===== src/rtl/approx_mul_err_accum_if.sv =====
// approx_mul_err_accum_if: sample stream from the multiplier under test
// (operands plus approximate product) with a valid/ready handshake.
interface approx_mul_err_accum_if #(
   parameter int W = 8
);
   logic           in_valid;
   logic           in_ready;
   logic [W-1:0]   x;
   logic [W-1:0]   y;
   logic [2*W-1:0] z;

   modport master (output in_valid, x, y, z, input in_ready);
   modport slave  (input in_valid, x, y, z, output in_ready);
endinterface


===== src/rtl/approx_mul_err_accum.sv =====
// approx_mul_err_accum: recomputes x*y, compares with the approximate product z
// and accumulates error count, error-distance sum and maximum over a programmed run.
module approx_mul_err_accum #(
   parameter int W     = 8,
   parameter int CNT_W = 16,
   parameter int SUM_W = 2*W+CNT_W
) (
   input  logic                 clk,
   input  logic                 rst_n,
   input  logic                 start_i,
   input  logic [CNT_W-1:0]     num_samples_i,
   approx_mul_err_accum_if.slave s_if,
   output logic                 busy_o,
   output logic                 done_o,
   output logic [CNT_W:0]       sample_count_o,
   output logic [CNT_W:0]       err_count_o,
   output logic [SUM_W-1:0]     ed_sum_o,
   output logic [2*W-1:0]       ed_max_o
);
   typedef enum logic [1:0] {IDLE, RUN, DRAIN, DONE} state_t;

   state_t           state_q;
   logic             in_ready_q, busy_q, done_q, drain_q;
   logic [CNT_W:0]   target_q, cnt_q, cnt_d, err_q;
   logic [SUM_W-1:0] sum_q;
   logic [2*W-1:0]   max_q, s1_exact_q, s1_z_q, s2_ed_q, ed_d;
   logic             s1_v_q, s2_v_q, s2_err_q;
   logic             accept, start_clr;

   assign accept    = s_if.in_valid && in_ready_q;
   assign start_clr = start_i && (state_q == IDLE || state_q == DONE);
   assign cnt_d     = cnt_q + (CNT_W+1)'(1);
   assign ed_d      = (s1_exact_q >= s1_z_q) ? s1_exact_q - s1_z_q : s1_z_q - s1_exact_q;

   always_ff @(posedge clk or negedge rst_n) begin
      if (!rst_n) begin
         state_q    <= IDLE;
         in_ready_q <= 1'b0;
         busy_q     <= 1'b0;
         done_q     <= 1'b0;
         drain_q    <= 1'b0;
         target_q   <= '0;
         cnt_q      <= '0;
      end else begin
         case (state_q)
            IDLE, DONE: if (start_i) begin
               state_q    <= RUN;
               in_ready_q <= 1'b1;
               busy_q     <= 1'b1;
               done_q     <= 1'b0;
               // a zero count selects the full 2^CNT_W run length
               target_q   <= {num_samples_i == '0, num_samples_i};
               cnt_q      <= '0;
            end
            RUN: if (accept) begin
               cnt_q <= cnt_d;
               if (cnt_d == target_q) begin
                  state_q    <= DRAIN;
                  in_ready_q <= 1'b0;
                  drain_q    <= 1'b0;
               end
            end
            DRAIN: begin
               drain_q <= 1'b1;
               if (drain_q) begin
                  state_q <= DONE;
                  busy_q  <= 1'b0;
                  done_q  <= 1'b1;
               end
            end
            default: ;
         endcase
      end
   end

   always_ff @(posedge clk or negedge rst_n) begin
      if (!rst_n) begin
         s1_v_q     <= 1'b0;
         s1_exact_q <= '0;
         s1_z_q     <= '0;
         s2_v_q     <= 1'b0;
         s2_ed_q    <= '0;
         s2_err_q   <= 1'b0;
         err_q      <= '0;
         sum_q      <= '0;
         max_q      <= '0;
      end else begin
         s1_v_q     <= accept;
         s1_exact_q <= {{W{1'b0}}, s_if.x} * {{W{1'b0}}, s_if.y};
         s1_z_q     <= s_if.z;
         s2_v_q     <= s1_v_q;
         s2_ed_q    <= ed_d;
         s2_err_q   <= ed_d != '0;
         // the pipeline is empty whenever start is honoured, so clear never races an update
         if (start_clr) begin
            err_q <= '0;
            sum_q <= '0;
            max_q <= '0;
         end else if (s2_v_q) begin
            err_q <= err_q + (CNT_W+1)'(s2_err_q);
            sum_q <= sum_q + SUM_W'(s2_ed_q);
            if (s2_ed_q > max_q) max_q <= s2_ed_q;
         end
      end
   end

   assign s_if.in_ready  = in_ready_q;
   assign busy_o         = busy_q;
   assign done_o         = done_q;
   assign sample_count_o = cnt_q;
   assign err_count_o    = err_q;
   assign ed_sum_o       = sum_q;
   assign ed_max_o       = max_q;
endmodule


===== src/flat_wrapper.sv =====
// flat-port wrapper written by rule: the top's interface ports become plain ports
module approx_mul_err_accum_flat 
#(
   parameter int W     = 8,
   parameter int CNT_W = 16,
   parameter int SUM_W = 2*W+CNT_W
)
  (clk, rst_n, start_i, num_samples_i, busy_o, done_o, sample_count_o, err_count_o, ed_sum_o, ed_max_o, s_if_in_valid, s_if_x, s_if_y, s_if_z, s_if_in_ready);
  approx_mul_err_accum_if #(.W(W)) s_if_i ();
  input  logic clk;
  input  logic rst_n;
  input  logic start_i;
  input  logic [CNT_W-1:0] num_samples_i;
  output logic busy_o;
  output logic done_o;
  output logic [CNT_W:0] sample_count_o;
  output logic [CNT_W:0] err_count_o;
  output logic [SUM_W-1:0] ed_sum_o;
  output logic [2*W-1:0] ed_max_o;
  input wire logic [$bits(s_if_i.in_valid)-1:0] s_if_in_valid;
  input wire logic [$bits(s_if_i.x)-1:0] s_if_x;
  input wire logic [$bits(s_if_i.y)-1:0] s_if_y;
  input wire logic [$bits(s_if_i.z)-1:0] s_if_z;
  output wire logic [$bits(s_if_i.in_ready)-1:0] s_if_in_ready;
  assign s_if_i.in_valid = s_if_in_valid;
  assign s_if_i.x = s_if_x;
  assign s_if_i.y = s_if_y;
  assign s_if_i.z = s_if_z;
  assign s_if_in_ready = s_if_i.in_ready;
  approx_mul_err_accum #(.W(W), .CNT_W(CNT_W), .SUM_W(SUM_W)) u_core (.clk(clk), .rst_n(rst_n), .start_i(start_i), .num_samples_i(num_samples_i), .s_if(s_if_i), .busy_o(busy_o), .done_o(done_o), .sample_count_o(sample_count_o), .err_count_o(err_count_o), .ed_sum_o(ed_sum_o), .ed_max_o(ed_max_o));
endmodule

===== config.mk =====
export PLATFORM = ihp-sg13g2
export DESIGN_NAME = approx_mul_err_accum_flat
export DESIGN_NICKNAME = d
export VERILOG_FILES = /design/src/rtl/approx_mul_err_accum_if.sv /design/src/rtl/approx_mul_err_accum.sv /design/src/flat_wrapper.sv
export SDC_FILE = /design/constraint.sdc
export NUM_CORES = 1
export LEC_CHECK = 0
export ABC_AREA = 1
export BUFFER_PORTS_ARGS = -buffer_cell sg13g2_buf_4
export CAP_MARGIN = 30
export CORE_AREA = 18 18 199 202
export DETAILED_ROUTE_END_ITERATION = 7
export DIE_AREA = 0 0 217 220
export PLACE_DENSITY = 0.82
export SLEW_MARGIN = 25
export SYNTH_ARGS = -nofsm -noshare
export SYNTH_HDL_FRONTEND = slang
export SYNTH_SLANG_ARGS = --single-unit

===== constraint.sdc =====
create_clock -name clk -period 3.3 [get_ports clk]
set_input_delay 0.66 -clock clk [delete_from_list [all_inputs] [get_ports clk]]
set_output_delay 0.66 -clock clk [all_outputs]
set_load 0.02 [all_outputs]

==> results of run 1 <==
## layout make-up
| cell class | count | area, um^2 |
|---|---|---|
| Fill cell | 1585 | 10100 |
| Multi-Input combinational cell | 1064 | 9890 |
| Sequential cell | 156 | 7640 |
| Timing Repair Buffer | 184 | 2320 |
| Clock buffer | 49 | 1500 |
| Inverter | 233 | 1280 |
| Clock inverter | 4 | 21.8 |
## per-layer routing
layer | vias to the layer above | global-route usage, %
Metal5 | - | 0
Metal4 | 0 | 0.0467
Metal3 | 282 | 15.3
Metal2 | 4236 | 26.8
Metal1 | 5196 | -
## kinds of logic after synthesis
kind of cell | after synthesis | synth area share (%)
simple gates | 723 | 31.0
xor+xnor | 118 | 8.89
flops | 156 | 39.7
mux | 10 | 0.942
compound gates | 213 | 10.5
buf+inv | 269 | 9.01
## per-stage QoR
| step | hold WS [ns] | utilization (%) | setup slack (ns) | instances |
|---|---|---|---|---|
| 5_1_grt | 0.196 | 69.2 | 0.417 | 1690 |
| 2_1_floorplan | 0.184 | - | 0.735 | 1489 |
| 3_3_place_gp | 0.185 | 64.5 | 0.548 | 1637 |
| 3_5_place_dp | 0.191 | 64.5 | 0.464 | 1637 |
| 4_1_cts | 0.197 | 69.2 | 0.671 | 1690 |
| 6_report | 0.194 | 69.2 | 0.683 | 1690 |
## power groups by stage
stage	clock [mW]	combinational (mW)	sequential, mW
final	2.07	2.75	3.55
after detailed placement	0	2.72	3.57
after global placement	0	2.63	3.56
after CTS	2.08	2.75	3.56
after floorplan	0	1.90	3.58
after global routing	2.17	3.07	3.60
## worst register-to-register path, stage by stage (launching register included)
cell      delay, ns
dfrbpq_1       0.27
inv_4          0.05
nor3_2         0.13
inv_2          0.06
nor2b_2        0.07
nand2_2        0.07
nor2_2         0.08
nand2_2        0.08
nor2_2         0.08
inv_1          0.05
nor2_2         0.06
inv_1          0.04
nor2_2         0.07
inv_1          0.05
nor2_2         0.07
inv_1          0.05
nor2_2         0.06
inv_1          0.04
nor2_2         0.07
inv_1          0.05
nor2_2         0.06
and2_1         0.11
nand2_1        0.07
xor2_1         0.13
xnor2_1        0.12
nand4_1        0.24
nor3_1         0.18
o21ai_1        0.08
## worst paths after layout
kind | start | to | slack, ns | cells after the start
max reg2reg | u_core.sample_count_o[0] | u_core.drain_q | 0.68 | 27
max | u_core.sample_count_o[0] | u_core.drain_q | 0.68 | 27
max in group asynchronous | rst_n | u_core.s1_exact_q[13] | 2.04 | 4
min | u_core.s1_v_q | u_core.s2_v_q | 0.19 | 0
min reg2reg | u_core.s1_v_q | u_core.s2_v_q | 0.19 | 0
min in group asynchronous | rst_n | u_core.ed_sum_o[1] | 0.52 | 1
## Yosys cell counts, types with 2 or more instances
library cell / number
a21o_1: 7
a21oi_1: 76
a21oi_2: 4
a221oi_1: 2
a22oi_1: 17
and2_1: 20
and3_1: 3
buf_1: 19
buf_2: 4
buf_4: 3
buf_8: 10
dfrbpq_1: 156
inv_1: 227
inv_2: 5
mux2_1: 10
nand2_1: 268
nand2_2: 43
nand2b_1: 31
nand2b_2: 4
nand3_1: 74
nand3b_1: 4
nand4_1: 10
nor2_1: 167
nor2_2: 11
nor2b_1: 42
nor2b_2: 2
nor3_1: 30
nor3_2: 2
nor4_1: 8
o21ai_1: 107
or2_1: 3
xnor2_1: 73
xor2_1: 45
## flip-flops by register name (all words and copies together), names as in the netlist, 2 cells and up
signal and cells:
u_core.s2_ed_q 16, u_core.state_q 2, u_core.s1_exact_q 16, u_core.target_q 17, u_core.sample_count_o 17, u_core.err_count_o 17, u_core.ed_max_o 16, u_core.ed_sum_o 32
u_core.s1_z_q 16
==> flow_metrics.tcl, run 1 <==
set metrics [dict create \
    outcome "finished with violations" \
    violations "fanout limit" \
    seqPwrFrac_pct 42.4 \
    post-route-cell-area_um2 22700 \
    cap_violations 0 \
    grt_max_degree 17 \
    fin_skew_ns 0.00955 \
    start_util_pct 58.8 \
    ys_types 35 \
    synth-seq-area-share_pct 39.7 \
    dr_wl_metal4_um 1410 \
    synth_area_um2 19300 \
    netlist.area_leader.share_pct 39.7 \
    row_count 48 \
    drcViolationCount 0 \
    wl_metal2_um 19800 \
    io_buffer_count 136 \
    hpwl_um 29200 \
    antenna_found_initial 0 \
    overflow 0 \
    fanout_violations 1 \
    cts.htree.levels 5 \
    setup_viol_count_final 0 \
    final.setup.tns_ns 0 \
    placed_cell_area_um2 21100 \
    ys.flop_type "dfrbpq_1" \
    globalplace.congestion 0.521 \
    top_layer "Metal4" \
    crit_fanout 6 \
    numCtsBuffers 49 \
    cp_common_cell "nor2_2" \
    crit_path_top_delay_cell "dfrbpq_1" \
    coreArea_um2 32700 \
    cp_top_family "simple AND/OR/NAND/NOR gates" \
    synth_nets 1541 \
    cts_setup_buffers 0 \
    cp.required_ns 3.54 \
    final_cell_mix "nand2_1, inv_1, nor2_1, dfrbpq_1, buf_4" \
    cts_resized 0 \
    clk_pin_slew_ns 0.03 \
    die_h_um 220 \
    clock_sinks 156 \
    ctsHoldBuffers 0 \
    cts_tree "done" \
    num_vias 9714 \
    syn_avg_cell_area_um2 12.9 \
    ant_nets 0 \
    max_stage_delay_ns 0.27 \
    clockBufferDepth 3 \
    internal_power_mw 5.84 \
    detail_route.wl_per_cell_um 21.5 \
    irDropWorstVdd_uv 22500 \
    max_freq_mhz 382 \
    synth_seq_cells 156 \
    mostFrequentLayoutCell "nand2_1" \
    start_kind "flip-flop" \
    final_hold_viol_count 0 \
    die_x_um 217 \
    wl_um 36300 \
    yosysTopAreaCell "dfrbpq_1" \
    dr.pass1.iters 5 \
    diodes 0 \
    cts_root_buf "buf_8" \
    p_comb_share_pct 32.8 \
    groute.usage.overall_pct 10.2 \
    dieArea_um2 47700 \
    first_global_vias 9478 \
    ys.warnings.count 1 \
    power.switching_mw 2.53 \
    cp_num_buf_inv 8 \
    vias_per_cell 5.75 \
    grt_setup_unrepaired "false" \
    crit_type "flip-flop to flip-flop" \
    min_period_over_period_pct 79.3 \
    synthTopCellsByArea "dfrbpq_1, nand2_1, inv_1, nor2_1, xnor2_1" \
    swShare_pct 30.2 \
    period_minus_slack_ns 2.62 \
    clock_power_share_pct 24.7 \
    total_power_mw 8.37 \
    final_net_count 1740 \
    arrival_ns 2.86 \
    grt_pass1_wl_um 58600 \
    drv_slew 0 \
    tightest_slew_ns 0.372 \
    drtIter0Drc 464 \
    max_slew_margin_pct 85.2 \
    dr_wl_metal3_um 15100 \
    hp-class "flip-flop to flip-flop" \
    num_tap_cells 0 \
    p_leak_nw 787 \
    power.density_nw_per_um2 370 \
    end_kind "flip-flop" \
    clk_latency_ns 0.37 \
    synthCells 1489 \
    syn_to_final_growth_pct 17.6 \
    drive_gt1_share_pct 15.2 \
    io_pins 137 \
]
Note: power is estimated with default switching activity, not from simulation.
==> run 2: changes to the inputs <==
--- a/config.mk
+++ b/config.mk
@@ -8,10 +8,10 @@
 export ABC_AREA = 1
 export BUFFER_PORTS_ARGS = -buffer_cell sg13g2_buf_4
 export CAP_MARGIN = 30
-export CORE_AREA = 18 18 199 202
+export CORE_AREA = 18 18 208 211
 export DETAILED_ROUTE_END_ITERATION = 7
-export DIE_AREA = 0 0 217 220
-export PLACE_DENSITY = 0.82
+export DIE_AREA = 0 0 226 229
+export PLACE_DENSITY = 0.78
 export SLEW_MARGIN = 25
 export SYNTH_ARGS = -nofsm -noshare
 export SYNTH_HDL_FRONTEND = slang
==> constraint.sdc (replaced) <==
create_clock -name clk -period 2.2 [get_ports clk]
set_input_delay 0.44 -clock clk [delete_from_list [all_inputs] [get_ports clk]]
set_output_delay 0.44 -clock clk [all_outputs]
set_load 0.02 [all_outputs]
==> flow_metrics.tcl, run 2 (synthesized netlist as in run 1, its figures left out) <==
set metrics [dict create \
    total_power_mw 13.2 \
    final.setup.tns_ns -1.33 \
    clk_pin_slew_ns 0.03 \
    arrival_ns 2.61 \
    final_hold_viol_count 0 \
    clock_sinks 156 \
    cts.htree.levels 5 \
    max_freq_mhz 420 \
    multi_input_area_um2 10100 \
    drcViolationCount 0 \
    crit_fanout 3 \
    drv_slew 0 \
    placed_cell_area_um2 22400 \
    dr_wl_metal4_um 2140 \
    place_ws_ns -0.364 \
    power.density_nw_per_um2 529 \
    wl_metal2_um 22400 \
    ant_nets 0 \
    setup_viol_count_final 17 \
    wl_um 41500 \
    max_stage_delay_ns 0.21 \
    num_tap_cells 0 \
    start_kind "flip-flop" \
    vias_per_cell 5.55 \
    dr_wl_metal3_um 16900 \
    cts_root_buf "buf_8" \
    mostFrequentLayoutCell "buf_1" \
    rrSetupSlack_ns -0.18 \
    grt_max_degree 17 \
    num_vias 10800 \
    final_net_count 1991 \
    cts_tree "done" \
    post-route-util_pct 69.5 \
    start_util_pct 53.8 \
    drive_gt1_share_pct 17.6 \
    largest_reg_flops 32 \
    setup_ws_ns -0.183 \
    num-fill-cells 1716 \
    final_cell_mix "buf_1, nand2_1, inv_1, nor2_1, dfrbpq_1" \
    grt_pass1_wl_um 64300 \
    end_kind "flip-flop" \
    p_leak_nw 866 \
    detail_route.wl_per_cell_um 21.3 \
    row_count 50 \
    numCtsBuffers 49 \
    io_pins 137 \
    crit_path_top_delay_cell "nand4_1" \
    post-route-cell-area_um2 24900 \
    antenna_found_initial 0 \
    outcome "finished with violations" \
    cp.required_ns 2.43 \
    clockBufferDepth 3 \
    regArea_um2 7650 \
    fin_hold_ws_ns 0.158 \
    drtIter0Drc 568 \
    fin_skew_ns 0.0172 \
    die_x_um 226 \
    dr.pass1.iters 5 \
    overflow 0 \
    tightest_slew_ns 0.378 \
    groute.usage.overall_pct 10.3 \
    dieArea_um2 51800 \
    grt_setup_unrepaired "true" \
    io_buffer_count 136 \
    violations "fanout limit, setup timing" \
    period_minus_slack_ns 2.38 \
    irDropWorstVdd_uv 27300 \
    layout.cells.non_filler 1942 \
    die_h_um 229 \
    max_slew_margin_pct 84.9 \
    hpwl_um 31100 \
    cp_common_cell "nor2_2" \
    syn_to_final_growth_pct 29.3 \
    globalplace.congestion 0.491 \
    clk_latency_ns 0.37 \
    fanout_violations 1 \
    coreArea_um2 35800 \
    dp.cells 1807 \
    hp-class "input pin to flip-flop" \
    cap_violations 0 \
    diodes 0 \
    crit_type "flip-flop to flip-flop" \
    min_period_over_period_pct 108 \
    first_global_vias 10100 \
]
-- run 2: changes by cell type in the layout (fill, tap and decap cells not counted), sizes merged --
cell,change
buf,+252
-- run 2: repair_timing --
| action | 4_1_cts | 5_1_grt |
|---|---|---|
| gates resized for setup | 12 | 72 |
| endpoints found under the setup margin | 12 | 36 |
| pin swaps | 11 | 58 |
| hold endpoints to repair | 0 | 0 |
| hold buffers | 0 | 0 |
| setup buffers | 49 | 49 |
-- run 2: final timing paths --
kind,startpoint,end,cells after the start
setup / recovery,u_core.sample_count_o[0],u_core.state_q[0],28
hold / removal,s_if_z[0],u_core.s1_z_q[0],1
setup reg to reg,u_core.sample_count_o[0],u_core.state_q[0],28
hold reg to reg,u_core.s1_v_q,u_core.s2_v_q,0
max in group asynchronous,rst_n,u_core.ed_max_o[8],4
min in group asynchronous,rst_n,u_core.err_count_o[5],2
-- run 2: per-layer routing --
metal	share of wire, %	GRT usage [%]	vias to the layer above
Metal5	0.012	0	-
Metal2	54	27.1	4735
Metal3	41	15.3	350
Metal4	5.2	0.224	2
Metal1	-	-	5697
-- run 2: worst max-delay path: cells and delay by family, from the launching register on --
family	cells	cell delay, ns
AO/OA/AOI/OAI	1	0.09
XOR/XNOR	2	0.25
buffers and inverters	8	0.31
flip-flops	1	0.20
AND/OR/NAND/NOR	17	1.41
-- run 2: report_power, final --
group	internal (mW)	switching (mW)	total (mW)
Clock	2.16	0.969	3.13
Sequential	4.92	0.423	5.34
Combinational	2.02	2.70	4.72
-- run 2: cell type report --
type	count	area share (%)
multi-input cells	1064	40.7
flip-flops and latches	156	30.7
repair buffers	435	17.2
clock buffers	50	6.06
inverters	233	5.21
clock inverters	4	0.0874
==> run 3: changes to the inputs <==
--- a/config.mk
+++ b/config.mk
@@ -8,10 +8,10 @@
 export ABC_AREA = 1
 export BUFFER_PORTS_ARGS = -buffer_cell sg13g2_buf_4
 export CAP_MARGIN = 30
-export CORE_AREA = 18 18 208 211
+export CORE_AREA = 18 18 199 202
 export DETAILED_ROUTE_END_ITERATION = 7
-export DIE_AREA = 0 0 226 229
-export PLACE_DENSITY = 0.78
+export DIE_AREA = 0 0 217 220
+export PLACE_DENSITY_LB_ADDON = 0.3
 export SLEW_MARGIN = 25
 export SYNTH_ARGS = -nofsm -noshare
 export SYNTH_HDL_FRONTEND = slang
==> constraint.sdc (replaced) <==
create_clock -name clk -period 2.4 [get_ports clk]
set_input_delay 0.48 -clock clk [delete_from_list [all_inputs] [get_ports clk]]
set_output_delay 0.48 -clock clk [all_outputs]
set_load 0.02 [all_outputs]
==> flow_metrics.tcl, run 3 (synthesized netlist as in run 1, its figures left out) <==
set metrics [dict create \
    ant_nets 0 \
    drcViolationCount 0 \
    setup_viol_count_final 5 \
    antenna_found_initial 0 \
    setup_ws_ns -0.0473 \
    start_util_pct 58.8 \
    overflow 0 \
    arrival_ns 2.69 \
    numCtsBuffers 49 \
    clk_pin_slew_ns 0.03 \
    clock_sinks 156 \
    cts_root_buf "buf_8" \
    max_slew_margin_pct 83.7 \
    max_freq_mhz 409 \
    crit_type "flip-flop to flip-flop" \
    cap_violations 0 \
    crit_fanout 4 \
    tightest_slew_ns 0.408 \
    end_kind "flip-flop" \
    regToRegEndpoint "u_core.ed_sum_o[25]" \
    drtIter0Drc 646 \
    detail_route.wl_per_cell_um 20.1 \
    coreArea_um2 32700 \
    crit_path_top_delay_cell "dfrbpq_2" \
    globalplace.congestion 0.513 \
    mostFrequentLayoutCell "nand2_1" \
    clockBufferDepth 3 \
    syn_to_final_growth_pct 26.1 \
    ctsHoldBuffers 0 \
    io_buffer_count 136 \
    grt_setup_unrepaired "true" \
    final_hold_viol_count 0 \
    critical_path.cell_chain "xor2_1 > nand2b_2 > o21ai_1 > nand2b_2 > nand3_1 > nand3_1 > nand2_2 > a21oi_2 > a21oi_2 > nand3_1 > nand2_2 > nand3_1 > nand2_2 > nand2_2 > nand2b_2 > nand3_1 > buf_4 > nand2_2 > nand3_1 > buf_1 > nor3_2 > buf_1 > o21ai_1 > nor2_1" \
    dieArea_um2 47700 \
    hpwl_um 28900 \
    vias_per_cell 5.59 \
    start_kind "flip-flop" \
    wl_um 37900 \
    r2r_cells 24 \
    fanout_violations 1 \
    clock_power_share_pct 24.0 \
    irDropWorstVdd_uv 12300 \
    outcome "finished with violations" \
    io_pins 137 \
    r2r_start "u_core.s2_ed_q[1]" \
    drive_gt1_share_pct 16.8 \
    cp.required_ns 2.64 \
    largest_reg_flops 32 \
    die_x_um 217 \
    grt_pass1_wl_um 58500 \
    place_ws_ns -0.203 \
    hold_path_startpoint "u_core.s1_v_q" \
    hp-class "flip-flop to flip-flop" \
    internal_power_mw 8.24 \
    rrSetupSlack_ns -0.05 \
    power.density_nw_per_um2 487 \
    num_vias 10500 \
    first_global_vias 9701 \
    grt_max_degree 17 \
    clk_latency_ns 0.37 \
    seqPwrFrac_pct 41.1 \
    dr.pass1.iters 5 \
    power.switching_mw 3.60 \
    cts.htree.levels 5 \
    min_period_over_period_pct 102 \
    final_cell_mix "nand2_1, buf_1, inv_1, nor2_1, dfrbpq_1" \
    max_stage_delay_ns 0.20 \
    p_comb_share_pct 34.8 \
    final_net_count 1935 \
    period_minus_slack_ns 2.45 \
    drv_slew 0 \
    fin_skew_ns 0.00791 \
    fin_hold_ws_ns 0.191 \
    hold_depth 0 \
    cts_tree "done" \
    diodes 0 \
    num_tap_cells 0 \
    die_h_um 220 \
    final.setup.tns_ns -0.151 \
    cp_common_cell "nand3_1" \
    violations "fanout limit, setup timing" \
    row_count 48 \
    swShare_pct 30.4 \
    groute.usage.overall_pct 10.1 \
    hold_end "u_core.s2_v_q" \
    p_leak_nw 705 \
]
run 3: cell types whose count changed in the layout (fill, tap and decap cells not counted), sizes merged:
cell | previous run | this run
buf | 485 | 428
run 3: worst max path at each step:
stage	from	endpoint	slack [ns]	cells after the start
5_1_grt	u_core.s2_ed_q[1]	u_core.ed_sum_o[25]	-0.25	24
3_5_place_dp	s_if_y[3]	u_core.s1_exact_q[14]	-0.20	23
6_report	u_core.s2_ed_q[1]	u_core.ed_sum_o[25]	-0.05	24
4_1_cts	u_core.sample_count_o[2]	u_core.state_q[0]	0.001	29
2_1_floorplan	s_if_x[2]	u_core.s1_exact_q[14]	0.01	20
3_3_place_gp	s_if_x[2]	u_core.s1_exact_q[13]	-0.08	30
run 3: metal layers:
layer / part of all wire, % / up-vias / wire, um / global-route usage (%)
Metal5: 0.0079 / - / 3 / 0
Metal4: 5.5 / 2 / 2070 / 0.364
Metal3: 40 / 337 / 15200 / 15.0
Metal2: 54 / 4613 / 20600 / 26.5
Metal1: - / 5582 / - / -
run 3: final cells by class:
cell class / count / area, um^2
multi-input combinational: 1064 / 10100
fill: 1484 / 8450
sequential: 156 / 7650
timing repair buffer: 379 / 3770
clock buffer: 49 / 1500
inverter: 233 / 1300
clock inverter: 4 / 21.8
run 3: timing repair:
item                       in CTS  in global routing
setup endpoints to repair      11                 25
setup buffers                  21                 63
hold endpoints to repair        0                  0
gates resized for setup         3                 49
pin swaps                       9                 64
run 3: power groups by stage:
stage                     Sequential, mW  Combinational (mW)  Clock [mW]
after floorplan                     4.92                2.61           0
after global placement              4.88                3.73           0
after detailed placement            4.90                3.85           0
after CTS                           4.87                3.89        2.87
after global routing                4.93                4.55        3.01
final                               4.87                4.13        2.84
run 3: per-stage QoR:
| step | utilization, % | std cells | total power, mW | area [um^2] |
|---|---|---|---|---|
| after floorplan | - | 1489 | 7.53 | 19300 |
| after global placement | 67.1 | 1752 | 8.61 | 22000 |
| after detailed placement | 67.1 | 1752 | 8.74 | 22000 |
| after CTS | 72.3 | 1826 | 11.6 | 23700 |
| after global routing | 74.2 | 1885 | 12.5 | 24300 |
| final | 74.2 | 1885 | 11.8 | 24300 |
run 3: critical path, delay by kind of cell (launching register included):
kind	cells	cell delay, ns
buf+inv	3	0.34
compound gates	4	0.33
flops	1	0.20
simple gates	16	1.29
xor+xnor	1	0.14
